$ cat config.mk
export PLATFORM = asap7
export DESIGN_NAME = pulse_swallow_ctrl
export DESIGN_NICKNAME = d
export VERILOG_FILES = /design/src/rtl/pulse_swallow_ctrl.sv
export SDC_FILE = /design/constraint.sdc
export NUM_CORES = 1
export LEC_CHECK = 0
export BUFFER_PORTS_ARGS = -buffer_cell BUFx3_ASAP7_75t_R
export CORE_MARGIN = 2.5
export CORE_UTILIZATION = 35
export CORNER = TC
export CTS_CLUSTER_DIAMETER = 30
export CTS_CLUSTER_SIZE = 14
export DETAILED_ROUTE_END_ITERATION = 8
export MAX_ROUTING_LAYER = M5
export PLACE_DENSITY = 0.63
export SLEW_MARGIN = 20
export SYNTH_ARGS = -nofsm -noshare
export SYNTH_HDL_FRONTEND = slang
export SYNTH_SLANG_ARGS = --single-unit
$ cat constraint.sdc
# times in ps, capacitances in fF
create_clock -name clk_in -period 560 [get_ports clk_in]
set_clock_uncertainty 5 [all_clocks]
set_input_delay 56 -clock clk_in [delete_from_list [all_inputs] [get_ports clk_in]]
set_output_delay 56 -clock clk_in [all_outputs]
set_load 1 [all_outputs]
$ cat src/rtl/pulse_swallow_ctrl.sv
// pulse_swallow_ctrl: modulus controller closing the mod/clk_out loop of a divide-by-3/4 prescaler
//
// Total division N = 3*P + S input cycles per output period. The first S
// prescaler cycles of each period run at /4 and the remaining P-S cycles run at /3.
//
// Build option: define DUTY_50_EN for a near-50% duty clk_out
// (high while pcnt < P/2). Without it, clk_out is a one-cycle pulse equal to period_done.
//
// Ports:
//   clk_in      in   prescaler output clock, the only clock
//   rstn        in   synchronous active-low reset
//   p_val       in   requested program count P (valid range 2..2^P_WIDTH-1)
//   s_val       in   requested swallow count S (must be <= P)
//   load        in   one-cycle strobe that samples p_val/s_val
//   mod         out  prescaler modulus select: 1 = /4, 0 = /3
//   clk_out     out  divided output clock
//   period_done out  one-cycle pulse on the last prescaler cycle of each period
//   cfg_err     out  sticky flag: the most recent load was invalid
module pulse_swallow_ctrl #(
    parameter int P_WIDTH = 6,
    parameter int S_WIDTH = 6
) (
    input  logic               clk_in,
    input  logic               rstn,
    input  logic [P_WIDTH-1:0] p_val,
    input  logic [S_WIDTH-1:0] s_val,
    input  logic               load,
    output logic               mod,
    output logic               clk_out,
    output logic               period_done,
    output logic               cfg_err
);
    typedef enum logic {IDLE, RUN} state_t;
    state_t             state_q, state_d;
    logic [P_WIDTH-1:0] pcnt_q, pcnt_d, p_act_q, p_act_d, p_pend_q, p_pend_d;
    logic [S_WIDTH-1:0] s_act_q, s_act_d, s_pend_q, s_pend_d;
    logic               pend_vld_q, pend_vld_d, cfg_err_q, cfg_err_d;
    logic               mod_q, mod_d, clk_out_q, clk_out_d, done_q, done_d;
    logic               load_ok, wrap;
    assign load_ok = load && (p_val >= P_WIDTH'(2)) && (P_WIDTH'(s_val) <= p_val);
    assign wrap    = (state_q == RUN) && (pcnt_q == p_act_q - P_WIDTH'(1));
    always_ff @(posedge clk_in) begin
        if (!rstn) begin
            state_q    <= IDLE;
            pcnt_q     <= '0;
            p_act_q    <= '0;
            s_act_q    <= '0;
            p_pend_q   <= '0;
            s_pend_q   <= '0;
            pend_vld_q <= 1'b0;
            cfg_err_q  <= 1'b0;
            mod_q      <= 1'b0;
            clk_out_q  <= 1'b0;
            done_q     <= 1'b0;
        end else begin
            state_q    <= state_d;
            pcnt_q     <= pcnt_d;
            p_act_q    <= p_act_d;
            s_act_q    <= s_act_d;
            p_pend_q   <= p_pend_d;
            s_pend_q   <= s_pend_d;
            pend_vld_q <= pend_vld_d;
            cfg_err_q  <= cfg_err_d;
            mod_q      <= mod_d;
            clk_out_q  <= clk_out_d;
            done_q     <= done_d;
        end
    end
    always_comb begin
        state_d    = state_q;
        pcnt_d     = pcnt_q;
        p_act_d    = p_act_q;
        s_act_d    = s_act_q;
        p_pend_d   = p_pend_q;
        s_pend_d   = s_pend_q;
        pend_vld_d = pend_vld_q;
        cfg_err_d  = load ? !load_ok : cfg_err_q;
        if (state_q == IDLE) begin
            pcnt_d = '0;
            if (load_ok) begin
                state_d = RUN;
                p_act_d = p_val;
                s_act_d = s_val;
            end
        end else if (wrap) begin
            // A load arriving on the wrap cycle beats any older pending value.
            pcnt_d     = '0;
            pend_vld_d = 1'b0;
            if (load_ok) begin
                p_act_d = p_val;
                s_act_d = s_val;
            end else if (pend_vld_q) begin
                p_act_d = p_pend_q;
                s_act_d = s_pend_q;
            end
        end else begin
            pcnt_d = pcnt_q + P_WIDTH'(1);
            if (load_ok) begin
                p_pend_d   = p_val;
                s_pend_d   = s_val;
                pend_vld_d = 1'b1;
            end
        end
        // Outputs are decoded from next state so they line up with pcnt_q.
        mod_d  = (state_d == RUN) && (pcnt_d < P_WIDTH'(s_act_d));
        done_d = (state_d == RUN) && (pcnt_d == p_act_d - P_WIDTH'(1));
`ifdef DUTY_50_EN
        clk_out_d = (state_d == RUN) && (pcnt_d < (p_act_d >> 1));
`else
        clk_out_d = done_d;
`endif
    end
    assign mod         = mod_q;
    assign clk_out     = clk_out_q;
    assign period_done = done_q;
    assign cfg_err     = cfg_err_q;
endmodule

==> results of run 1 <==
==> power groups by stage <==
stage | logic, mW | clock network [mW] | registers, mW
after floorplan | 0.0409 | 0 | 0.0846
after global placement | 0.0472 | 0 | 0.0854
after detailed placement | 0.0473 | 0 | 0.0854
after CTS | 0.0475 | 0.0454 | 0.0821
after global routing | 0.0498 | 0.0481 | 0.0823
final | 0.0474 | 0.0449 | 0.0821
==> worst reg2reg max path: stages, from the launching register on <==
cell and delay, ps:
DFFHQNx1 75, AND4x2 51, XNOR2x1 13, OR3x2 38, AO211x2 33, OA21x2 37
AO21x1 34, OA211x2 46, AND5x2 30, XNOR2x1 22, OR3x1 31, AOI211x1 16
==> area by class of cell <==
cell class                      instances  area, um2  area share
Clock buffer                            7      0.685      0.0186
Inverter                               28       1.22      0.0333
Tap cell                               70       2.04      0.0555
Sequential cell                        35       10.2       0.278
Multi-Input combinational cell        186       20.8       0.567
Timing Repair Buffer                   20       1.75      0.0476
==> state kept, by name (all words and copies together), names as in the netlist <==
name and cells:
s_act_q 6, pend_vld_q 1, s_pend_q 6, cfg_err 1
period_done 1, p_act_q 6, mod 1, p_pend_q 6
pcnt_q 6, state_q 1
==> through the flow <==
stage               worst slack (ps)  hold WS (ps)  area, um2  instances  total power [mW]
finish                           115          23.0       36.8        346             0.174
global route                     101          18.0       36.8        346             0.180
CTS                              117          22.5       36.8        346             0.175
detailed placement               119          71.0       36.1        339             0.133
global placement                 126          71.1       36.1        339             0.133
floorplan                        140          70.3       33.1        260             0.125
==> cells by family after synthesis <==
family,after synthesis
buffers and inverters,39
DFF,35
adders and majority gates,2
xor gates and xnor gates,14
AOI/OAI and AO/OA,74
and+or+nand+nor,96
==> synthesized netlist by cell type, drive strengths merged, types with 2 or more instances <==
library cell | n | area, um2
AO221 | 6 | 0.875
OA22 | 3 | 0.437
OR3 | 10 | 0.889
OAI21 | 6 | 0.700
AOI21 | 3 | 0.350
OA211 | 21 | 2.45
AO222 | 2 | 0.350
MAJ | 2 | 0.262
AND4 | 2 | 0.219
DFFHQN | 35 | 10.2
NOR2 | 17 | 1.49
XNOR2 | 9 | 1.50
OR4 | 2 | 0.204
BUF | 11 | 0.816
AND3 | 11 | 0.962
NAND3 | 5 | 0.802
AO22 | 3 | 0.394
INV | 28 | 1.22
OA21 | 7 | 0.714
NAND2 | 24 | 2.10
AOI211 | 3 | 0.525
AO21 | 13 | 1.14
XOR2 | 5 | 0.802
OR2 | 3 | 0.262
AND2 | 19 | 1.66
==> worst max path at each step <==
stage | from | end | slack [ps] | cells after the start
2_1_floorplan | p_act_q[1] | period_done | 140 | 11
3_3_place_gp | p_act_q[0] | period_done | 126 | 11
3_5_place_dp | p_act_q[1] | period_done | 119 | 11
4_1_cts | p_act_q[1] | period_done | 117 | 11
5_1_grt | p_act_q[1] | period_done | 101 | 11
6_report | p_act_q[1] | period_done | 115 | 11
==> layout by cell type, fill, tap and decap left out, drive strengths merged, types with 7 or more instances in the layout <==
master / instances
DFFHQN: 35
NAND2: 24
OA211: 21
XNOR2: 9
OR3: 10
AND2: 19
AO21: 13
OA21: 7
BUF: 27
INV: 28
NOR2: 17
AND3: 11
==> layer usage <==
layer | share of wire | routed length [um] | vias to the layer above | global-route usage
M1 | - | - | 942 | -
M2 | 0.41 | 272 | 1275 | 0.0831
M3 | 0.46 | 302 | 87 | 0.0685
M4 | 0.11 | 71 | 11 | 0.0202
M5 | 0.020 | 13 | 0 | 0.00843
M6 | 0 | 0 | 0 | -
M7 | 0 | 0 | - | -
==> qor.tcl, run 1 <==
set qor(die_area_um2) 217
set qor(outcome) {finished, final reports clean}
set qor(share_of_the_yosys_chip_area_belonging_to_registers) 0.308
set qor(synth_comb_area_leader) {simple AND/OR/NAND/NOR gates}
set qor(ys_seq_elements) 35
set qor(synthesis.instances) 260
set qor(worst_skew_pair.late_latency_ps) 54
set qor(avgViaCountPerCell) 6.69
set qor(longest_clk_path_bufs) 2
set qor(start_kind) {register}
set qor(globalRouteOverflowTotal) 0
set qor(post_synth_xor_area_fraction) 0.0696
set qor(avgRoutedWirePerCell_um) 1.90
set qor(hold_path.startpoint) {p_val[0]}
set qor(min_path_cells) 2
set qor(r2r_slack_ps) 115
set qor(worst_ep_required_time_ps) 593
set qor(die_w_um) 14.7
set qor(route.final.wire_length_um) 659
set qor(critical-path-slowest-cell) {DFFHQNx1}
set qor(tritoncts) {done}
set qor(ys_async_sr_fraction) 0
set qor(antenna_cells) 0
set qor(p_sw_frac) 0.299
set qor(count_of_buffers_inserted_at_the_top_level_ports) 18
set qor(num_rows) 35
set qor(layout.core_utilization) 0.402
set qor(share_comb_of_total_power) 0.272
set qor(maximum_capacitance_violations) 0
set qor(synthAdderAreaFrac) 0.00793
set qor(layout.filler_cells) 451
set qor(initial_core_util) 0.362
set qor(slew_violations) 0
set qor(cp_slowest_stage_delay_ps) 75
set qor(timing.reg2reg.worst_path_depth) 11
set qor(cts_resized) 0
set qor(firstDrtPassIters) 3
set qor(die_h_um) 14.7
set qor(floorplan.core_area_um2) 91.3
set qor(hold_end) {p_pend_q[0]}
set qor(cts_hold_buf) 0
set qor(crit_path_cell_trace) {AND4x2 -> XNOR2x1 -> OR3x2 -> AO211x2 -> OA21x2 -> AO21x1 -> OA211x2 -> AND5x2 -> XNOR2x1 -> OR3x1 -> AOI211x1}
set qor(clock_power_share) 0.257
set qor(finalHoldViolations) 0
set qor(via_count_of_the_first_global_routing_pass) 2130
set qor(share_of_the_synthesized_area_in_compound_gates_ao_oa_aoi_oai) 0.276
set qor(pwr_density_cell_nw_per_um2) 4740
set qor(cts.repair_timing.setup_buffer_count) 0
set qor(numCtsBuffers) 5
set qor(clock-sinks) 35
set qor(detailedRoute.firstIterationViolations) 97
set qor(final.min_clock_period_ps) 445
set qor(net-switching-power_uw) 52.1
set qor(period_share) 0.795
set qor(family_with_the_most_delay_on_the_worst_path) {compound AO/OA/AOI/OAI gates}
set qor(ys_warn_count) 1
set qor(grt_first_pass_wirelength_um) 1040
set qor(htree_levels) 2
set qor(timing.critical_path.arrival_ps) 478
set qor(dr_total_vias) 2315
set qor(boundaryPins) 19
set qor(cts.clk_slew.worst_paths_ps) 35
set qor(pin_count_of_the_biggest_net_entering_global_routing) 30
set qor(setup_failing_eps_final) 0
set qor(critical_path_peak_fanout) 12
set qor(detail_route.drc_violations) 0
set qor(power.sequential.fraction) 0.471
set qor(power_report.internal_total_uw) 122
set qor(synthesis.area_per_instance_um2) 0.127
set qor(synth-simple-area-share) 0.277
set qor(critical_path_buf_inv_count) 0
set qor(setup-tns-final_ps) 0
set qor(layout-drive-gt1-share) 0.366
set qor(synth.distinct_cells) 39
set qor(clk_root_buffer_cell) {BUFx2}
set qor(max_clock_freq_mhz) 2250
set qor(p_leak_nw) 31.8
set qor(grt_util_all_layers) 0.0481
set qor(place.gp.congestion) 0.599
set qor(hpwlAfterDp_um) 512
set qor(mappedNetlistNets) 275
set qor(crit_top_cell) {XNOR2x1}
set qor(critPathKind) {reg2reg}
set qor(rsz_0062_raised_after_global_routing) {no}
set qor(max_slew.worst_pin.slew_ps) 118
set qor(detail-route-antenna-nets) 0
set qor(synth.cell_area_um2) 33.1
set qor(hold_path_class) {in2reg}
set qor(setup_crit_end_kind) {register}
set qor(r2r-end) {period_done}
set qor(max_slew_margin) 0.631
set qor(ys_dominant_reg_cell) {DFFHQNx1}
set qor(worst_flop_to_flop_path_startpoint) {p_act_q[1]}
set qor(num-nets-final) 291
set qor(syn_to_final_growth_pct) 11.1
set qor(vdd.ir_drop.worst_v) 0.000898
Power figures use the tool's default switching activity.
==> inputs of run 2 (changes only) <==
==> constraint.sdc (replaced) <==
# times in ps, capacitances in fF
create_clock -name clk_in -period 447 [get_ports clk_in]
set_clock_uncertainty 5 [all_clocks]
set_input_delay 44.7 -clock clk_in [delete_from_list [all_inputs] [get_ports clk_in]]
set_output_delay 44.7 -clock clk_in [all_outputs]
set_load 1 [all_outputs]
==> qor.tcl, run 2 (synthesis results as in run 1) <==
set qor(m3_wirelength_um) 310
set qor(most_frequent_cells_in_the_layout) {35 x DFFHQNx1, 28 x INVx1, 24 x NAND2x1, 24 x BUFx3, 21 x OA211x2}
set qor(hpwlAfterDp_um) 532
set qor(r2r_slack_ps) 10
set qor(setup-tns-final_ps) 0
set qor(place.gp.congestion) 0.599
set qor(initial_core_util) 0.362
set qor(antenna_cells) 0
set qor(layout-drive-gt1-share) 0.377
set qor(tritoncts) {done}
set qor(final_common_cell) {DFFHQNx1}
set qor(clock-sinks) 35
set qor(globalRouteOverflowTotal) 0
set qor(worst_flop_to_flop_path_startpoint) {p_act_q[1]}
set qor(hold_path_class) {in2reg}
set qor(detailedRoute.firstIterationViolations) 84
set qor(vdd.ir_drop.worst_v) 0.00141
set qor(num_rows) 35
set qor(critPathKind) {reg2reg}
set qor(clk_root_buffer_cell) {BUFx2}
set qor(maximum_capacitance_violations) 0
set qor(num-nets-final) 295
set qor(route.final.wire_length_um) 677
set qor(die_area_um2) 217
set qor(floorplan.core_area_um2) 91.3
set qor(r2r-end) {period_done}
set qor(grt_util_all_layers) 0.0494
set qor(dr_total_vias) 2378
set qor(critical-path-slowest-cell) {DFFHQNx1}
set qor(timing.reg2reg.worst_path_depth) 11
set qor(count_of_buffers_inserted_at_the_top_level_ports) 18
set qor(setup_crit_end_kind) {register}
set qor(power.total_uw) 212
set qor(slew_violations) 0
set qor(outcome) {finished, final reports clean}
set qor(die_h_um) 14.7
set qor(worst_ep_required_time_ps) 482
set qor(grt_first_pass_wirelength_um) 1070
set qor(m4_length_um) 78
set qor(avgRoutedWirePerCell_um) 1.93
set qor(final.min_clock_period_ps) 437
set qor(family_with_the_most_delay_on_the_worst_path) {compound AO/OA/AOI/OAI gates}
set qor(crit_path_cell_trace) {AND4x2 -> XNOR2x1 -> OR3x2 -> AO211x2 -> OA211x2 -> AO31x2 -> OA211x2 -> AND5x2 -> XNOR2x1 -> OR3x1 -> AOI211x1}
set qor(pin_count_of_the_biggest_net_entering_global_routing) 30
set qor(numCtsBuffers) 5
set qor(stdcell_count) 351
set qor(pwr_density_cell_nw_per_um2) 5740
set qor(cts.clk_slew.worst_paths_ps) 37
set qor(htree_levels) 2
set qor(cp_slowest_stage_delay_ps) 74
set qor(detail-route-antenna-nets) 0
set qor(start_kind) {register}
set qor(critical_path_buf_inv_count) 0
set qor(period_share) 0.978
set qor(firstDrtPassIters) 2
set qor(max_slew.worst_pin.slew_ps) 70.5
set qor(finalHoldViolations) 0
set qor(boundaryPins) 19
set qor(place_inst) 342
set qor(rsz_0062_raised_after_global_routing) {no}
set qor(syn_to_final_growth_pct) 11.8
set qor(cts_resized) 0
set qor(p_leak_nw) 32.2
set qor(max_clock_freq_mhz) 2290
set qor(setup_failing_eps_final) 0
set qor(via_count_of_the_first_global_routing_pass) 2164
set qor(longest_clk_path_bufs) 2
set qor(worst_skew_pair.late_latency_ps) 54
set qor(timing.critical_path.from) {p_act_q[1]}
set qor(routedLengthm2_um) 275
set qor(die_w_um) 14.7
set qor(critical_path_peak_fanout) 6
set qor(detail_route.drc_violations) 0
set qor(max_slew_margin) 0.780
set qor(min_path_cells) 2
set qor(hold_path.startpoint) {p_val[4]}
set qor(hold_end) {p_pend_q[4]}
set qor(avgViaCountPerCell) 6.77
set qor(timing.critical_path.arrival_ps) 473
## run 2: changes by cell type in the layout (fill, tap and decap cells not counted)
| cell | change |
|---|---|
| BUFx3 | +4 |
| INVx3 | +2 |
| BUFx10 | -1 |
| BUFx4f | -1 |
| BUFx2 | +1 |
## run 2: layout make-up
| type | instances | area [um2] |
|---|---|---|
| well taps | 70 | 2.04 |
| flip-flops and latches | 35 | 10.2 |
| repair buffers | 24 | 2.10 |
| inverters | 28 | 1.22 |
| fillers | 453 | 54.3 |
| multi-input cells | 186 | 20.8 |
| clock buffers | 6 | 0.437 |
| clock inverters | 2 | 0.146 |
## run 2: worst reg2reg max path: cells and delay by family, from the launching register on
family	cells	stage delay, ps
AO/OA/AOI/OAI	5	159
AND/OR/NAND/NOR	4	151
flip-flops	1	74
XOR/XNOR	2	36
## run 2: metrics by stage
step                      setup WS, ps  hold slack (ps)  cell area (um2)   util
final                             9.72             12.0             37.0  0.405
after global routing              1.13             6.58             37.0  0.405
after CTS                         6.81             11.6             36.9  0.404
after detailed placement          8.31             71.9             36.3  0.398
after global placement            15.1             70.8             36.3  0.398
after floorplan                   27.4             59.1             33.1      -
## run 2: worst max-delay path by stage
stage / to / depth (start not counted) / slack [ps]
4_1_cts: period_done / 11 / 7
6_report: period_done / 11 / 10
2_1_floorplan: period_done / 11 / 27
5_1_grt: period_done / 11 / 1
3_5_place_dp: period_done / 11 / 8
3_3_place_gp: period_done / 11 / 15
## run 2: repair_timing
item | CTS | global route
setup buffers | 0 | 1
endpoints found under the setup margin | 0 | 1
hold buffers | 0 | 0
## run 2: where the power goes
| group | switching [mW] | internal, mW | leakage (nW) | total, mW |
|---|---|---|---|---|
| combinational | 0.0307 | 0.0302 | 23.9 | 0.0609 |
| clock | 0.0335 | 0.0154 | 0.563 | 0.0489 |
| sequential | 0.00370 | 0.0988 | 7.74 | 0.103 |
| total | 0.0679 | 0.144 | 32.2 | 0.212 |
## run 2: metal layers
layer / GRT usage / vias to the layer above / share of wire
M5: 0.00786 / 0 / 0.018
M2: 0.0839 / 1305 / 0.41
M4: 0.0222 / 9 / 0.12
M3: 0.0710 / 113 / 0.46
M6: - / 0 / 0
M1: - / 951 / -
M7: - / - / 0
